<file path="config.mk">
export PLATFORM = asap7
export DESIGN_NAME = multi_bill
export DESIGN_NICKNAME = d
export VERILOG_FILES = /design/src/rtl/multi_bill.sv
export SDC_FILE = /design/constraint.sdc
export NUM_CORES = 1
export LEC_CHECK = 0
export BUFFER_PORTS_ARGS = -buffer_cell BUFx3_ASAP7_75t_R
export CORE_MARGIN = 3
export CORE_UTILIZATION = 50
export CORNER = WC
export DETAILED_ROUTE_END_ITERATION = 10
export PLACE_DENSITY_LB_ADDON = 0.25
export RECOVER_POWER = 100
export SETUP_SLACK_MARGIN = 2.0
export SLEW_MARGIN = 10
export SYNTH_ARGS = -nofsm -noshare
export SYNTH_HDL_FRONTEND = slang
export SYNTH_SLANG_ARGS = --single-unit
</file>
<file path="constraint.sdc">
# times in ps, capacitances in fF
create_clock -name clk -period 1560 [get_ports clk]
set_input_delay 78 -clock clk [delete_from_list [all_inputs] [get_ports clk]]
set_output_delay 78 -clock clk [all_outputs]
set_load 2 [all_outputs]
</file>
<file path="src/rtl/multi_bill.sv">
`default_nettype none
// ============================================================================
//  Module   : multi_bill
//  Purpose  : Multi-mode laundry billing controller. While waiting for
//             payment it alternates the card balance and the selected price
//             on the display and counts down a payment window. A payment
//             charges the card in signed BCD. An expired window either fines
//             the account every second (FINE) or releases the laundry
//             directly.
//  Options  : `define MULTI_BILL_FINE_EN enables the FINE state. Without it,
//             expiry goes straight to RELEASE and the fine port is ignored.
//  Ports    : clk       system clock
//             rst       asynchronous active-low reset
//             on        power enable, low freezes all state
//             mode      price index into price_tbl
//             price_tbl packed BCD prices, entry k at [k*DIGITS*4 +: DIGITS*4]
//             fine      BCD fine charged per second in FINE
//             bal       BCD card balance
//             pay       single-cycle payment confirm
//             take      single-cycle laundry-taken pulse
//             disp      BCD magnitude shown on the display
//             neg       sign of disp, 1 = debt
//             state_o   one-hot {RELEASE, PAID, WAIT_PAY}, FINE = 000
//             wt_bar    thermometer of remaining payment seconds
//             buzz_en   buzzer enable
//             next      one-cycle pulse on entering RELEASE
//  Revision : 1.0  initial release
// ============================================================================
module multi_bill #(
   parameter int DIGITS        = 3,
   parameter int MODE_W        = 2,
   parameter int TICKS_PER_SEC = 100000000,
   parameter int PAY_SECS      = 8
) (
   input  logic                              clk,
   input  logic                              rst,
   input  logic                              on,
   input  logic [MODE_W-1:0]                 mode,
   input  logic [(2**MODE_W)*DIGITS*4-1:0]   price_tbl,
   input  logic [DIGITS*4-1:0]               fine,
   input  logic [DIGITS*4-1:0]               bal,
   input  logic                              pay,
   input  logic                              take,
   output logic [DIGITS*4-1:0]               disp,
   output logic                              neg,
   output logic [2:0]                        state_o,
   output logic [PAY_SECS-1:0]               wt_bar,
   output logic                              buzz_en,
   output logic                              next
);

   localparam int c_w      = DIGITS * 4;
   localparam int c_modes  = 2 ** MODE_W;
   localparam int c_tick_w = (TICKS_PER_SEC > 1) ? $clog2(TICKS_PER_SEC) : 1;
   localparam int c_rot_w  = (DIGITS > 1) ? $clog2(DIGITS) : 1;
   localparam logic [c_tick_w-1:0] c_tick_max = c_tick_w'(TICKS_PER_SEC - 1);
   localparam logic [c_rot_w-1:0]  c_rot_max  = c_rot_w'(DIGITS - 1);
   localparam logic [c_w-1:0]      c_all9     = {DIGITS{4'h9}};
   localparam logic [c_w-1:0]      c_blank    = {DIGITS{4'hB}};

   typedef enum logic [1:0] {S_WAIT, S_PAID, S_FINE, S_REL} state_t;

   state_t                r_state, w_state_nxt;
   logic [c_tick_w-1:0]   r_tick_cnt;
   logic [3:0]            r_rem, w_rem_nxt;
   logic                  r_show_price, w_show_nxt;
   logic                  r_acct_neg, w_acct_neg_nxt;
   logic [c_w-1:0]        r_acct_mag, w_acct_mag_nxt;
   logic [c_rot_w-1:0]    r_rot, w_rot_nxt;
   logic                  r_expired, w_expired_nxt;
   logic                  r_first, w_first_nxt;
   logic                  r_live;   // low until the first enabled clock after reset
   logic                  w_tick;
   logic [c_w-1:0]        w_price;
   logic [c_w:0]          w_pay_res;
   logic [c_w:0]          w_fine_res;
   logic [PAY_SECS-1:0]   w_therm;
   logic [c_w-1:0]        w_rot_disp;

   // ---------------- BCD helpers ----------------
   function automatic logic [c_w:0] f_add(input logic [c_w-1:0] a, input logic [c_w-1:0] b);
      logic [c_w-1:0] s;
      logic           c;
      logic [4:0]     t;
      s = '0;
      c = 1'b0;
      for (int i = 0; i < DIGITS; i++) begin
         t = {1'b0, a[i*4 +: 4]} + {1'b0, b[i*4 +: 4]} + {4'd0, c};
         if (t > 5'd9) begin
            t = t + 5'd6;
            c = 1'b1;
         end else begin
            c = 1'b0;
         end
         s[i*4 +: 4] = t[3:0];
      end
      return {c, s};
   endfunction

   // a - b, caller guarantees a >= b
   function automatic logic [c_w-1:0] f_sub(input logic [c_w-1:0] a, input logic [c_w-1:0] b);
      logic [c_w-1:0] d;
      logic           br;
      logic [4:0]     t;
      d  = '0;
      br = 1'b0;
      for (int i = 0; i < DIGITS; i++) begin
         t = {1'b0, a[i*4 +: 4]} - {1'b0, b[i*4 +: 4]} - {4'd0, br};
         if (t[4]) begin
            t  = t + 5'd10;
            br = 1'b1;
         end else begin
            br = 1'b0;
         end
         d[i*4 +: 4] = t[3:0];
      end
      return d;
   endfunction

   // Sign-magnitude (sgn,mag) - x, returns {neg, magnitude}; magnitude
   // saturates at all nines, an exact zero is always positive.
   function automatic logic [c_w:0] f_ssub(input logic sgn, input logic [c_w-1:0] mag,
                                           input logic [c_w-1:0] x);
      logic [c_w:0] s;
      if (sgn) begin
         s = f_add(mag, x);
         return s[c_w] ? {1'b1, c_all9} : {1'b1, s[c_w-1:0]};
      end else if (mag >= x) begin
         return {1'b0, f_sub(mag, x)};
      end else begin
         return {1'b1, f_sub(x, mag)};
      end
   endfunction

   // ---------------- datapath helpers ----------------
   always_comb begin
      w_price = '0;
      for (int k = 0; k < c_modes; k++) begin
         if (mode == MODE_W'(k)) w_price = price_tbl[k*c_w +: c_w];
      end
   end

   always_comb begin
      w_therm = '0;
      for (int i = 0; i < PAY_SECS; i++) w_therm[i] = (i < int'(r_rem));
   end

   always_comb begin
      w_rot_disp = c_blank;
      for (int d = 0; d < DIGITS; d++) begin
         if (r_rot == c_rot_w'(d)) w_rot_disp[d*4 +: 4] = 4'h8;
      end
   end

   assign w_tick     = (r_tick_cnt == c_tick_max);
   assign w_pay_res  = f_ssub(r_state == S_WAIT ? 1'b0 : r_acct_neg,
                              r_state == S_WAIT ? bal  : r_acct_mag, w_price);

`ifdef MULTI_BILL_FINE_EN
   assign w_fine_res = f_ssub(r_acct_neg, r_acct_mag, fine);
`else
   logic w_unused_fine;
   assign w_unused_fine = ^fine;
   assign w_fine_res    = {r_acct_neg, r_acct_mag};
`endif

   // ---------------- next-state logic ----------------
   always_comb begin
      w_state_nxt    = r_state;
      w_rem_nxt      = r_rem;
      w_show_nxt     = r_show_price;
      w_acct_neg_nxt = r_acct_neg;
      w_acct_mag_nxt = r_acct_mag;
      w_rot_nxt      = r_rot;
      w_expired_nxt  = r_expired;
      w_first_nxt    = 1'b0;
      unique case (r_state)
         S_WAIT: begin
            // payment takes priority over a simultaneous expiry
            if (pay) begin
               w_state_nxt    = S_PAID;
               w_acct_neg_nxt = w_pay_res[c_w];
               w_acct_mag_nxt = w_pay_res[c_w-1:0];
            end else if (w_tick) begin
               w_rem_nxt  = r_rem - 4'd1;
               w_show_nxt = ~r_show_price;
               if (r_rem <= 4'd1) begin
                  w_expired_nxt  = 1'b1;
                  w_acct_neg_nxt = 1'b0;
                  w_acct_mag_nxt = bal;
`ifdef MULTI_BILL_FINE_EN
                  w_state_nxt    = S_FINE;
`else
                  w_state_nxt    = S_REL;
                  w_first_nxt    = 1'b1;
`endif
               end
            end
         end
         S_PAID: begin
            if (take) begin
               w_state_nxt = S_REL;
               w_first_nxt = 1'b1;
            end
         end
         S_FINE: begin
            if (pay) begin
               w_state_nxt    = S_PAID;
               w_acct_neg_nxt = w_pay_res[c_w];
               w_acct_mag_nxt = w_pay_res[c_w-1:0];
            end else if (w_tick) begin
               w_acct_neg_nxt = w_fine_res[c_w];
               w_acct_mag_nxt = w_fine_res[c_w-1:0];
            end
         end
         default: begin // S_REL: rotate the marker digit once per second
            if (w_tick) w_rot_nxt = (r_rot == c_rot_max) ? '0 : r_rot + 1'b1;
         end
      endcase
   end

   // ---------------- state registers ----------------
   always_ff @(posedge clk or negedge rst) begin
      if (!rst) begin
         r_state      <= S_WAIT;
         r_tick_cnt   <= '0;
         r_rem        <= 4'(PAY_SECS);
         r_show_price <= 1'b0;
         r_acct_neg   <= 1'b0;
         r_acct_mag   <= '0;
         r_rot        <= '0;
         r_expired    <= 1'b0;
         r_first      <= 1'b0;
         r_live       <= 1'b0;
      end else if (on) begin
         r_state      <= w_state_nxt;
         r_tick_cnt   <= (w_state_nxt != r_state || w_tick) ? '0 : r_tick_cnt + 1'b1;
         r_rem        <= w_rem_nxt;
         r_show_price <= w_show_nxt;
         r_acct_neg   <= w_acct_neg_nxt;
         r_acct_mag   <= w_acct_mag_nxt;
         r_rot        <= w_rot_nxt;
         r_expired    <= w_expired_nxt;
         r_first      <= w_first_nxt;
         r_live       <= 1'b1;
      end
   end

   // ---------------- outputs ----------------
   always_comb begin
      unique case (r_state)
         S_WAIT:  state_o = 3'b001;
         S_PAID:  state_o = 3'b010;
         S_REL:   state_o = 3'b100;
         default: state_o = 3'b000;
      endcase
   end

   always_comb begin
      disp    = c_blank;
      neg     = 1'b0;
      buzz_en = 1'b0;
      next    = 1'b0;
      wt_bar  = '1;
      if (r_live) begin
         unique case (r_state)
            S_WAIT: begin
               buzz_en = 1'b1;
               disp    = r_show_price ? w_price : bal;
               wt_bar  = w_therm;
            end
            S_PAID: begin
               disp   = r_acct_mag;
               neg    = r_acct_neg;
               wt_bar = r_expired ? '0 : '1;
            end
            S_FINE: begin
               disp   = r_acct_mag;
               neg    = r_acct_neg;
               wt_bar = '0;
            end
            default: begin
               disp   = w_rot_disp;
               next   = r_first;
               wt_bar = r_expired ? '0 : '1;
            end
         endcase
      end
   end

endmodule
`default_nettype wire
</file>
# Yosys cells after proc, flatten, opt, wreduce, memory -nomap -nowiden
# Cells that the tools add are included.
word_totals:
  regBits: 52
  inputBits: 79
  out_inout_bits: 26
classes:
  addsub: 27
  magnitude_cmp: 13
  eq_ne: 13
  n_mux: 75
  n_bitwise: 3
  n_reduce_logical: 11
ops:
  columns: ["cell", "n"]
  rows:
  - ["12-bit two-way mux", 12]
  - ["12-bit case mux with 2 select lines", 2]
  - ["4-bit two-way mux", 9]
  - ["1-bit two-way mux", 33]
  - ["4-bit by 4-bit subtractor with 5-bit output", 6]
  - ["27-bit by 1-bit adder with 27-bit output (second input constant)", 1]
  - ["27-bit equality test (second input constant)", 1]
  - ["27-bit two-way mux", 1]
  - ["13-bit two-way mux", 2]
  - ["4-bit adder (second input constant)", 6]
  - ["5-bit by 1-bit subtractor with 5-bit output", 4]
  - ["2-bit two-way mux", 9]
  - ["3-bit by 4-bit less-than comparator with 1-bit output (first input constant)", 4]
  - ["8-bit two-way mux", 2]
  - ["8-bit case mux with 2 select lines", 1]
  - ["4-bit by 4-bit adder with 5-bit output", 3]
  - ["5-bit by 4-bit greater-than comparator with 1-bit output (second input constant)", 3]
  - ["4-bit by 3-bit adder with 4-bit output (second input constant)", 3]
  - ["12-bit >= comparator", 1]
  - ["5-bit by 1-bit adder with 5-bit output", 2]
  - ["2-bit equality test (second input constant)", 5]
  - ["5-bit AND reduction", 2]
  - ["3-bit case mux with 3 select lines", 1]
  - ["1-bit by 4-bit less-than comparator with 1-bit output (first input constant)", 2]
  - ["19 further kinds", 27]

# Longest topological paths before layout
# Gate-level depths: netlist of run 1.
depth:
  ltp_word: 21
  depth_mapped: 31

# Worst setup path before layout of run 1
# OpenSTA, ideal clock, no wires.
synth_path:
  kind: "input port to flip-flop"
  startpoint: "input mode[1]"
  endpoint: "register r_acct_mag[2]"
  setup_ps: 12.0
  t_arrival_ps: 1340.2
  path_slack_ps: 207.8
  path_stages: 30
  n_path_buf: 2
  cell_sequence: "BUFx6f -> BUFx2 -> NAND2x1 -> OA211x2 -> AO21x1 -> INVx1 -> NAND2x1 -> MAJx2 -> MAJx2 -> FAx1 -> INVx1 -> OA21x2 -> FAx1 -> INVx1 -> MAJx2 -> AO21x1 -> FAx1 -> OR2x2 -> AND3x1 -> FAx1 -> FAx1 -> INVx1 -> AND3x1 -> OAI21x1 -> AND4x1 -> AOI211x1 -> OR3x1 -> AO32x1 -> AO31x2 -> AO22x2"
synth_between:
  elab_chain_cells: 21
  elab_cells_between_ends: 37
  cone_classes: "10 x add/sub; 4 x order compare; 3 x eq/ne; 19 x mux; 1 x reduce/logical"
synth_lines:
  columns: ["element", "line", "rtl"]
  rows:
  - ["start, declared", "38", "input logic [MODE_W-1:0] mode,"]
  - ["2-bit zero test", "139", "if (mode == MODE_W'(k)) w_price = price_tbl[k*c_w +: c_w];"]
  - ["12-bit two-way mux (3 in a row)", "139", null]
  - ["12-bit two-way mux (*)", "139", null]
  - ["4-bit by 4-bit adder with 5-bit output", "88", "t = {1'b0, a[i*4 +: 4]} + {1'b0, b[i*4 +: 4]} + {4'd0, c};"]
  - ["5-bit by 4-bit greater-than comparator with 1-bit output", "89", "if (t > 5'd9) begin"]
  - ["1-bit two-way mux", "89", null]
  - ["1-bit two-way mux", "125", "if (sgn) begin"]
  - ["5-bit by 1-bit adder with 5-bit output", "88", null]
  - ["(+3 left out)", null, null]
  - ["5-bit by 1-bit adder with 5-bit output", "88", null]
  - ["5-bit by 4-bit greater-than comparator with 1-bit output", "89", null]
  - ["1-bit two-way mux", "89", null]
  - ["1-bit two-way mux", "125", null]
  - ["12-bit two-way mux", "127", "return s[c_w] ? {1'b1, c_all9} : {1'b1, s[c_w-1:0]};"]
  - ["13-bit two-way mux (*)", "125", null]
  - ["12-bit two-way mux (on tied branches)", "207, 180", null]
  - ["12-bit case mux with 2 select lines (*)", "177", "unique case (r_state)"]
  - ["end signal, assigned", "241", "r_acct_mag <= w_acct_mag_nxt;"]
  - ["end, declared", "68", "logic [c_w-1:0] r_acct_mag, w_acct_mag_nxt;"]
# Mark *: on every way between the ends. The rest lies on a longest branch, timed or not. The select of a mux whose other input is x is not followed.
# A chain may end at the register's enable or synchronous reset.

# Worst setup path after layout of run 1
layout_path:
  startpoint: "register r_state[1]"
  endpoint: "register r_acct_mag[2]"
layout_between:
  elab_chain_cells: 18
  elab_cells_between_ends: 38
  cone_classes: "10 x add/sub; 4 x order compare; 4 x eq/ne; 17 x mux; 3 x reduce/logical"
layout_lines:
  columns: ["element", "line", "rtl"]
  rows:
  - ["start, declared", "63", "state_t r_state, w_state_nxt;"]
  - ["start signal, assigned", "236", "r_state <= w_state_nxt;"]
  - ["2-bit zero test", "156, 157, 177", null]
  - ["12-bit two-way mux", "157", "r_state == S_WAIT ? bal : r_acct_mag, w_price);"]
  - ["4-bit by 4-bit adder with 5-bit output", "88", null]
  - ["5-bit by 4-bit greater-than comparator with 1-bit output", "89", null]
  - ["1-bit two-way mux", "89", null]
  - ["1-bit two-way mux", "125", null]
  - ["5-bit by 1-bit adder with 5-bit output", "88", null]
  - ["5-bit by 4-bit greater-than comparator with 1-bit output", "89", null]
  - ["(+2 left out)", null, null]
  - ["5-bit by 1-bit adder with 5-bit output", "88", null]
  - ["5-bit by 4-bit greater-than comparator with 1-bit output", "89", null]
  - ["1-bit two-way mux", "89", null]
  - ["1-bit two-way mux", "125", null]
  - ["12-bit two-way mux", "127", null]
  - ["13-bit two-way mux", "125", null]
  - ["12-bit two-way mux (on tied branches)", "207, 180", null]
  - ["12-bit case mux with 2 select lines", "177", null]
# Several ways; a longest one is shown, not always the timed one. The select of a mux whose other input is x is not followed.

==> results of run 1 <==
==> kinds of logic (layout without fill, tap and decap cells) <==
logic type | count (synthesis) | count (layout) | share of synthesized area [%]
AND/OR/NAND/NOR | 264 | 264 | 26.9
AO/OA/AOI/OAI | 229 | 229 | 30.1
buffers and inverters | 142 | 195 | 9.23
flip-flops | 52 | 52 | 21.6
XOR/XNOR | 39 | 39 | 6.84
adder cells (fa/ha/maj) | 26 | 26 | 5.25
other | 1 | 52 | 0.0478
==> final cells by class <==
class	instances	area (sq um)
fill	961	76.9
multi-input combinational	558	63.1
sequential	52	19.7
timing repair buffer	101	8.34
inverter	86	3.86
tap	98	2.86
tie	52	2.27
clock buffer	6	0.583
clock inverter	2	0.190
==> cells in the mapped netlist (all sizes together), types with 11 or more instances <==
cell type | count | area, sq um
AOI21 | 11 | 1.28
XOR2 | 12 | 1.92
OR3 | 32 | 2.80
AO21 | 84 | 7.35
OR2 | 25 | 2.19
OA211 | 22 | 2.57
AND4 | 12 | 1.22
NOR2 | 23 | 2.01
AND2 | 38 | 3.32
AND3 | 41 | 3.59
AO211 | 12 | 2.80
OR4 | 13 | 1.33
INV | 86 | 3.88
BUF | 56 | 4.56
AO221 | 11 | 1.60
OA21 | 32 | 3.27
XNOR2 | 27 | 4.33
NAND2 | 62 | 5.54
DFFASRHQN | 52 | 19.7
OAI21 | 19 | 2.22
FA | 19 | 3.88
==> power by group through the flow <==
stage	clock, mW	sequential (mW)	combinational [mW]
floorplan	0	0.0403	0.121
finish	0.0159	0.0406	0.133
CTS	0.0161	0.0406	0.133
global placement	0	0.0411	0.130
detailed placement	0	0.0414	0.132
global route	0.0170	0.0411	0.139
==> critical path, delay by kind of cell (launching register included) <==
kind / cells / cell delay (ps)
fa+ha+maj: 8 / 491
flops: 1 / 118
compound gates: 8 / 301
simple gates: 8 / 381
buf+inv: 4 / 165
==> path summary, 6_finish.rpt <==
| check | endpoint | slack [ps] | cells after the start |
|---|---|---|---|
| max | r_acct_mag[2] | 71 | 28 |
| min | r_state[1] | 29 | 3 |
| max reg2reg | r_acct_mag[2] | 71 | 28 |
| min reg2reg | r_acct_mag[8] | 84 | 1 |
| max in group asynchronous | r_rem[3] | 1288 | 3 |
| min in group asynchronous | r_tick_cnt[11] | 36 | 2 |
==> sequential cells by signal, summed over array words and instances (netlist names) <==
signal / count
r_acct_mag: 12
r_rot: 2
r_acct_neg: 1
r_show_price: 1
r_state: 2
r_expired: 1
r_tick_cnt: 27
r_rem: 4
r_first: 1
r_live: 1
==> layer usage <==
layer / track usage [%] / share of wire, %
M7: 0 / 0
M6: 0 / 0
M3: 12.7 / 46
M4: 3.82 / 16
M5: 1.18 / 1.8
M2: 14.9 / 36
==> metrics by stage <==
step / util, % / hold slack [ps] / cells
final: 56.8 / 28.7 / 955
after global routing: 56.8 / 24.8 / 955
after CTS: 57.0 / 19.0 / 955
after detailed placement: 56.5 / 83.7 / 946
after global placement: 56.5 / 82.3 / 946
after floorplan: - / 35.2 / 804
==> results.md, run 1 <==
- The worst setup path category is flop to flop.
- The worst-case IR drop observed on VDD is 0.000649 V.
- The maximum number of pins on one net before global-route repair is 36.
- The most used flip-flop cell after synthesis is DFFASRHQNx1.
- The first global-routing pass estimated 3.40 mm of wire.
- The critical path arrival is 1551 ps.
- The placed cell area is 101 sq um.
- The power per standard cell area is 1880 nW/um^2.
- The clock network is responsible for 8.4% of the overall power.
- Of the total power, the share spent switching nets is 42.0%.
- Counting stages on the worst path, the most repeated cell is FAx1.
- The worst setup path is launched from a flop.
- For this design the top-level I/O count stands at 105.
- Counting along the longest clock path gives a buffer depth of 2.
- The top fanout value on the critical path is 19.
- Prior to clock tree synthesis, the placed netlist has a worst setup slack of 48.5 ps.
- Synthesis produced 753 cells.
- After clock tree synthesis, the flow added hold-fix buffers numbering 1.
- The most critical setup path has its startpoint at r_state[1].
- The die footprint is 381 sq um.
- The number of clock sinks seen by CTS is 52.
- The number of placement rows is 49.
- For the finished layout, the period the worst path requires is 1489 ps.
- The root buffer selected by CTS is BUFx4.
- Once the clock tree was built, the resizer swapped 0 gates to a different size.
- The number of buffers inserted by port buffering is 92.
- The net count of the finished layout is 954.
- The routed layout has 7,115 vias.
- The min-delay analysis places its worst path in the category input pin to flop.
- In this run, distinct cell masters in the synthesized netlist total 42.
- The cell-internal power is 0.109 mW.
- The switching component of the power is 0.0796 mW.
- The initial utilization of the core area, before any placement, comes to 51.4%.
- The latest clock arrival within the worst-skew pair is 86 ps.
- The half-perimeter wire length of the detailed placement result is 1.82 mm.
- After layout, the worst setup slack is 70.7 ps.
- The share of the clock period used by the worst path is 95.5%.
- Relative to the synthesized area, the layout overhead comes to 10.4%.
- For this run the aggregate overflow at the end of global routing stands at 0.
- The area of all placed cells without fillers is 101 sq um.
- Summed over all cells, the static leakage comes to 1010 nW.
- Setup violations remaining at the end of the flow were counted as 0.
- Measured against its own limit, the worst slew margin works out to 22.4%.
- Among all stages on the critical path, the largest delay is contributed by DFFASRHQNx1.
- After detailed routing, the M4 layer carries 353 microns of wire.
- The floorplan step defined a core boundary enclosing 178 sq um.
- The number of optimization iterations in the first detailed-route pass is 4.
- After detailed routing, the average wire length per cell comes to 2.29 microns.
- The worst register-to-register path begins at r_state[1].
- Clock-pin slew was measured on the worst setup and hold paths at 44 ps.
- For this run, design rule violations remaining after detail routing come to 0.
- The die is 19.5 microns wide.
- Per report_power, the sequential group accounts for 21.4% of the total.
- The critical path's largest stage delay is 118 ps.
- The library cells used most frequently in the layout, excluding fill and tap cells, are AO21x1 (84), INVx1 (82), BUFx3 (67).
- Across the run, the number of max-cap violations was 0.
- The die is 19.5 microns tall.
- The buffers inserted during post-CTS setup optimization is 0.
- The data required time at the worst endpoint is 1622 ps.
- The most common cell after layout, fill and taps aside is AO21x1.
- Sequential elements use 21.6% of the synthesized area.
- The routed design uses 1.01 mm of M3 wire.
- The total of flip-flops plus latches after synthesis is 52.
- The post-route M2 wirelength is 787 microns.
- The completed layout was analyzed and its total power is 0.189 mW.
- The DRC violation total after the first TritonRoute iteration is 235.
- The TritonCTS clock tree is built.
- The fraction of registers with async set/reset is 100%.
- The flow ran to the end, and the final reports show no timing, DRC or antenna violations.
- The via count of the first global-routing pass was 6,433.
- For this run, the number of Yosys warnings is 1.
- The critical hold path startpoint is pay.
- The relative contribution of combinational cells to total power is 70.2%.
- 0 antenna diodes ended up in the layout.
- On the final layout, the worst clock skew is 6.47 ps.
- The count of nets left with antenna violations after detail routing is 0.
- The number of pins exceeding their max-slew limit in the final report is 0.
- Based on the critical path, the design can be clocked at up to 0.671 GHz.
- The average footprint of a synthesized cell is 0.121 sq um.
- The routed design has 2.19 mm of wire.
- At the end of routability-driven placement, the weighted congestion stood at 0.583.
- The fraction of layout cells with a size suffix above 1 is 35.2%.
- The post-synthesis instance area is 91.4 sq um.
- Using the TritonRoute via totals, the vias-per-cell ratio works out to 7.45.
- The H-tree generated during clock tree synthesis spans 2 levels.
- The sum of negative setup slack is 0 ps.
- The overall routing resource usage is 6.67%.
- The worst setup path is captured at a flop.
- For the pin with the worst max-slew slack, the measured transition is 248 ps.
- The number of buffers created by CTS is 5.
- The number of endpoints with negative hold slack in the final report is 0.
- Setup repair after global routing left no endpoint under its margin.
Power figures use the tool's default switching activity.
==> run 2, diff against run 1 <==
--- a/config.mk
+++ b/config.mk
@@ -9,3 +9,3 @@
 export CORE_MARGIN = 3
-export CORE_UTILIZATION = 50
+export CORE_UTILIZATION = 55
 export CORNER = WC
--- a/constraint.sdc
+++ b/constraint.sdc
@@ -4,2 +4,2 @@
 set_output_delay 78 -clock clk [all_outputs]
-set_load 2 [all_outputs]
+set_load 0.5 [all_outputs]
==> run 2 against run 1 <==
  * The flow now finishes with violations (max-slew violations)
  * Wire length shrank 2.0%
  * Via count grew 1.2%
  * Final area shrank 0.40%
  * Highest routed layer is now M6
  * Count of clock-buffer cells in the layout is the same
  * Largest power group unchanged
  * Worst hold slack lost 3.2 ps
  * Sequential share of layout area grew 0.079 points
  * Critical endpoint unchanged
  * Global-route usage grew 0.29 points
==> results.md, run 2 (synthesis gave the netlist of run 1 again) <==
- The tree is rooted in a BUFx4.
- The first-pass GRT wire length was 3.38 mm (-0.68%).
- The number of clock sinks seen by CTS came to 52 (unchanged).
- The end-of-flow core utilization is 63.0% (+6.2 points).
- The peak ir drop on the vdd network was 0.000561 V (-14%).
- The final-report setup violation count is 0 (unchanged).
- STA classifies the critical path startpoint as a flop.
- The pre-CTS setup slack came to 36.7 ps (-11.8 ps).
- The via count of the first global-routing pass is 6,575 (+2.2%).
- The worst hold path class is input pin to flop.
- The time the worst path needs with I/O delays and setup is 1492 ps (+3.02 ps).
- The number of nets in the layout is 951 (-0.31%).
- The sum of negative setup slack is 0 ps (unchanged).
- TritonCTS built the clock tree.
- The cell leakage power was 1010 nW (-0.39%).
- The area inside the core boundary is 160 sq um (-10%).
- The die outline width came to 18.9 microns (-3.2%).
- The overall routing resource usage is 6.96% (+0.29 points).
- The most common cell after layout, fill and taps aside is AO21x1.
- The number of hold-repair buffers added at the cts stage is 0 (-1).
- The die footprint is 357 sq um (-6.3%).
- Counting stages on the worst path, the most repeated cell is FAx1.
- The number of design rule violations left after detail routing came to 0 (unchanged).
- The post-cts gate resize count is 0 (unchanged).
- The total number of vias is 7,198 (+1.2%).
- The number of buffer and inverter instances along the worst setup path was 4 (unchanged).
- The placer's final routability congestion estimate is 0.578 (-0.91%).
- The clock-pin slew of the registers on the worst-case setup and hold paths is 44 ps (about the same).
- The fraction of layout cells with a size suffix above 1 is 35.0% (-0.23 points).
- Setup repair after global routing left no endpoint under its margin.
- The worst setup path category is flop to flop.
- The worst hold path begins at pay.
- The actual transition at the worst max-transition pin is 356 ps (+108 ps).
- The count of nets left with antenna violations after detail routing is 0 (unchanged).
- The detail-routed via count per cell is 7.61 (+2.1%).
- The post-detailed-routing wire length is 2.15 mm (-2.0%).
- The number of endpoints with negative hold slack in the final report came to 0 (unchanged).
- The largest registers in the layout are r_tick_cnt (27), r_acct_mag (12), r_rem (4).
- The remaining max-slew budget at the tightest pin is -11.3% (-34 points).
- The critical path endpoint category is a flop.
- The number of top-level pins came to 105 (unchanged).
- The buffers inserted during post-CTS setup optimization came to 0 (unchanged).
- In the layout the commonest cells are AO21x1 (84), INVx1 (82), BUFx3 (66).
- The final antenna diode count came to 0 (unchanged).
- The critical path arrival is 1578 ps (+27 ps).
- The DRC violation total after the first TritonRoute iteration was 260 (+11%).
- The count of H-tree levels built during CTS is 2 (unchanged).
- The share of the clock period used by the worst path came to 95.7% (+0.19 points).
- The flow ran to the end, but the final reports show violations.
- The post-layout worst setup margin is 67.7 ps (-3.02 ps).
- The initial cell density of the core is 57.3% (+5.9 points).
- The number of placement rows is 46 (-6.1%).
- The power per standard cell area came to 1890 nW/um^2 (+0.51%).
- The number of buffers inserted by port buffering is 92 (unchanged).
- The die height came to 18.9 microns (-3.2%).
- The data required time at the worst endpoint came to 1645 ps (+24 ps).
- The number of optimization iterations in the first detailed-route pass is 4 (unchanged).
- The latest clock arrival within the worst-skew pair is 87 ps (about the same).
- The worst clock skew was 7.83 ps (+1.37 ps).
- The flip-flop count of the largest register, all copies and words added is 27 (unchanged).
- Relative to the synthesized area, the layout overhead comes to 10.0%.
- The average wire per cell in the routed design was 2.27 microns (-1.0%).
- The maximum number of pins on one net before global-route repair is 53 (+47%).
- The sum of overflow across all layers after global routing is 0 (unchanged).
- The worst register-to-register path begins at r_state[0].
- Grouping stages by cell kind, the critical path spends the most delay in adder cells.
- More flip-flops sit in one register than any other, and that register is r_tick_cnt.
- The most critical setup path has its startpoint at r_state[0].
- The half-perimeter wire length of the detailed placement result came to 1.78 mm (-2.1%).
- The number of buffers created by CTS is 5 (unchanged).
- The highest clock rate is 0.670 GHz (-0.20%).
- The slowest stage of the critical path is the DFFASRHQNx1 cell.
- The top fanout value on the critical path came to 19 (unchanged).
- The number of pins exceeding their max-slew limit in the final report is 53 (+53).
- The final reports fail on max-slew violations.
- The critical path's largest stage delay came to 114 ps (-4 ps).
- The count of max-cap constraint violations was 0 (unchanged).
- The number of buffers on the longest clock path came to 2 (unchanged).
-- run 2: metrics by stage --
step           hold WS (ps)  std cells  total power, mW  instance area [sq um]
2_1_floorplan          35.2        804            0.161                   93.6
6_report               25.6        946            0.190                    101
3_5_place_dp           83.8        938            0.173                    100
3_3_place_gp           82.6        938            0.171                    100
4_1_cts                23.7        946            0.189                    101
5_1_grt                22.3        946            0.197                    101
-- run 2: per-layer routing --
metal | up-vias | GRT usage, % | routed length (microns)
M5 | 2 | 1.52 | 53
M7 | - | 0 | 0
M4 | 43 | 3.96 | 363
M6 | 0 | 0 | 1
M2 | 3881 | 15.4 | 750
M1 | 2718 | - | -
M3 | 554 | 13.1 | 979
-- run 2: path summary, 6_finish.rpt --
path	to	slack, ps	depth (start not counted)
hold / removal	r_state[1]	26	3
hold reg to reg	r_first	84	1
setup / recovery	r_acct_mag[2]	68	28
min in group asynchronous	r_tick_cnt[6]	60	1
max in group asynchronous	r_rem[3]	1346	1
setup reg to reg	r_acct_mag[2]	68	28
-- run 2: area by class of cell --
type	count	area, sq um
Inverter	86	3.86
Clock buffer	6	0.583
Tie cell	52	2.27
Clock inverter	2	0.190
Fill cell	862	59.1
Sequential cell	52	19.7
Multi-Input combinational cell	558	63.1
Timing Repair Buffer	98	8.11
Tap cell	92	2.68
-- run 2: worst min-delay path: stages --
cell     delay (ps)
BUFx3            22
AO21x1           28
OAI21x1          12
-- run 2: report_power, final --
group / internal [mW] / switching (mW)
Sequential: 0.0341 / 0.00651
Combinational: 0.0689 / 0.0631
Clock: 0.00568 / 0.0104
Total: 0.109 / 0.0800
==> run 3, diff against run 2 <==
- BUFFER_PORTS_ARGS: -buffer_cell BUFx3_ASAP7_75t_R -> unset
- CTS_BUF_LIST: unset -> BUFx8_ASAP7_75t_R
- DONT_BUFFER_PORTS: unset -> 1
- GPL_TIMING_DRIVEN: unset -> 1
==> run 3 against run 2 <==
  * The flow still finishes with violations (max-slew violations)
  * Core utilization shrank 4.4 points
  * Register-to-register slack gained 38 ps
  * Clock power grew 25%
  * Largest cell class unchanged
==> results.md, run 3 (synthesis gave the netlist of run 1 again) <==
- The flow ran to the end, but the final reports show violations.
- The final reports fail on max-slew violations.
- The number of optimization iterations in the first detailed-route pass is 4 (unchanged).
- The share of the clock period used by the worst path is 93.3% (-2.4 points).
- The library cell appearing most often on the critical path is FAx1.
- The latest clock arrival within the worst-skew pair is 71 ps (-16 ps).
- The critical path arrival is 1498 ps (-80 ps).
- The area of all placed cells without fillers was 93.5 sq um (-7.0%).
- The switching component of the power is 0.0795 mW (-0.61%).
- The power per standard cell area is 2040 nW/um^2 (+8.1%).
- The tree is rooted in a BUFx8.
- The sum of overflow across all layers after global routing is 0 (unchanged).
- The count of nets left with antenna violations after detail routing was 0 (unchanged).
- The count of max-cap constraint violations is 0 (unchanged).
- The worst setup path category is flop to flop.
- The DRC violation total after the first TritonRoute iteration came to 152 (-42%).
- The number of placement rows was 46 (unchanged).
- The kind of launch point of the worst setup path is a flop.
- The overall routing resource usage is 6.80% (-0.16 points).
- The top fanout value on the critical path came to 6 (-13).
- The post-detailed-routing wire length is 2.13 mm (-0.70%).
- The time the worst path needs with I/O delays and setup came to 1455 ps (-37.5 ps).
- The cell-internal power is 0.110 mW (+1.4%).
- The register with the most flip-flops in the final layout is r_tick_cnt.
- The buffers inserted during post-CTS setup optimization is 0 (unchanged).
- The peak ir drop on the vdd network came to 0.000595 V (+6.1%).
- The number of design rule violations left after detail routing came to 0 (unchanged).
- The average wire per cell in the routed design came to 2.49 microns (+9.9%).
- The end-of-flow core utilization came to 58.6% (-4.4 points).
- The gate family responsible for the most delay along the worst path is adder cells.
- The number of buffer and inverter instances along the worst setup path is 3 (-1).
- The sum of negative setup slack is 0 ps (unchanged).
- The die footprint is 357 sq um (unchanged).
- The placed cell area is 92.2 sq um (-8.0%).
- The highest clock rate was 0.687 GHz (+2.6%).
- The clock power share is 10.6% (+2.1 points).
- The cell leakage power was 875 nW (-13%).
- The flip-flop count of the largest register, all copies and words added is 27 (unchanged).
- The count of H-tree levels built during CTS was 2 (unchanged).
- The relative contribution of combinational cells to total power is 67.9% (-2.1 points).
- The critical path's largest stage delay is 130 ps (+16 ps).
- The placer's final routability congestion estimate is 0.579 (+0.24%).
- The detail-routed via count per cell is 7.96 (+4.6%).
- The number of clock sinks seen by CTS is 52 (unchanged).
- In the final layout, the registers with the most flip-flops are r_tick_cnt (27), r_acct_mag (12), r_rem (4).
- On the critical path, the stage with the largest delay is an instance of FAx1.
- The via count of the first global-routing pass is 6,056 (-7.9%).
- The number of buffers created by CTS is 5 (unchanged).
- The first-pass GRT wire length was 3.25 mm (-3.8%).
- The number of endpoints with negative hold slack in the final report is 0 (unchanged).
- The switching portion of total power is 41.7% (-0.46 points).
- The total number of vias is 6,807 (-5.4%).
- The half-perimeter wire length of the detailed placement result came to 1.74 mm (-2.2%).
- The number of top-level pins is 105 (unchanged).
- The die outline width is 18.9 microns (unchanged).
- The actual transition at the worst max-transition pin came to 363 ps (+6.52 ps).
- The number of pins exceeding their max-slew limit in the final report is 53 (unchanged).
- The area inside the core boundary is 160 sq um (unchanged).
- The number of buffers inserted by port buffering is 0 (-100%).
- The worst hold path class is input pin to flop.
- The maximum number of pins on one net before global-route repair is 53 (unchanged).
- The fill cell total of the finished layout was 834 (-3.2%).
- The final-report setup violation count was 0 (unchanged).
- The number of nets in the layout came to 860 (-9.6%).
- The clock-pin slew of the registers on the worst-case setup and hold paths is 29 ps (-15 ps).
- Relative to the synthesized area, the layout overhead comes to 2.26%.
- The fraction of layout cells with a size suffix above 1 is 27.3% (-7.8 points).
- Setup repair after global routing left no endpoint under its margin.
- The initial cell density of the core is 57.3% (unchanged).
- The remaining max-slew budget at the tightest pin was -13.4% (-2.0 points).
- The library cell used most frequently in the layout, excluding fill and tap cells, is AO21x1.
- The worst clock skew was 4.46 ps (-3.37 ps).
- The worst setup path is captured at a flop.
- The data required time at the worst endpoint is 1603 ps (-42 ps).
- The TritonCTS clock tree is built.
- The die height came to 18.9 microns (unchanged).
- The number of hold-repair buffers added at the cts stage is 1 (+1).
- The part of the total power dissipated in sequential elements is 21.5% (about the same).
- The number of buffers on the longest clock path is 2 (unchanged).
- The final antenna diode count was 0 (unchanged).
- In the layout the commonest cells are AO21x1 (84), INVx1 (82), NAND2x1 (62).
run 3: changes by cell type in the layout (fill, tap and decap cells not counted), sizes merged:
| cell | before | now |
|---|---|---|
| BUF | 104 | 12 |
| CKINVDC | 0 | 1 |
run 3: worst reg2reg max path: stages, from the launching register on:
cell and delay [ps]:
DFFASRHQNx1 100, NAND2x1 50, INVx1 45, NOR2x1 22
AO21x1 45, NAND2x1 32, MAJx2 49, MAJx2 46
FAx1 110, INVx1 49, OA21x2 48, FAx1 25
INVx1 36, MAJx2 41, AO21x1 34, FAx1 105
OR2x2 58, AND3x1 38, FAx1 58, FAx1 131
OR2x2 58, OR2x2 38, AOI211x1 22, OR3x1 62
AO32x1 57, AO31x2 39, AO22x2 31
run 3: final timing paths:
path	startpoint	to	slack, ps	cells past startpoint
worst max-delay path	r_state[0]	r_acct_mag[2]	105	26
max in group asynchronous	rst	r_rem[3]	1325	1
min in group asynchronous	rst	r_first	79	1
worst min-delay path	on	r_state[0]	12	1
worst max register to register	r_state[0]	r_acct_mag[2]	105	26
worst min register to register	r_acct_mag[8]	r_acct_mag[8]	86	1
run 3: layer usage:
layer / GRT usage (%) / wire length, microns / vias up
M1: - / - / 2536
M4: 3.96 / 353 / 42
M6: 0 / 0 / 0
M5: 1.58 / 59 / 0
M3: 12.6 / 957 / 492
M2: 15.1 / 763 / 3737
M7: 0 / 0 / -
run 3: power by group through the flow:
stage | combinational, mW | sequential (mW) | clock (mW)
global route | 0.135 | 0.0413 | 0.0214
detailed placement | 0.128 | 0.0414 | 0
global placement | 0.125 | 0.0412 | 0
finish | 0.129 | 0.0409 | 0.0202
floorplan | 0.121 | 0.0403 | 0
CTS | 0.128 | 0.0408 | 0.0204
run 3: cell type report:
type	instances	area [sq um]	area share, %
multi-input combinational	558	63.1	67.5
sequential	52	19.7	21.1
inverter	86	3.86	4.13
tap	92	2.68	2.87
tie	52	2.27	2.43
clock buffer	5	0.875	0.936
timing repair buffer	7	0.510	0.546
clock inverter	3	0.467	0.499
run 3: through the flow:
step	power (mW)	setup slack (ps)	cells	hold slack, ps
finish	0.191	105	855	12.3
global route	0.197	57.3	855	10.6
global placement	0.167	140	846	48.5
detailed placement	0.169	115	846	49.5
CTS	0.190	146	855	11.3
floorplan	0.161	208	804	35.2
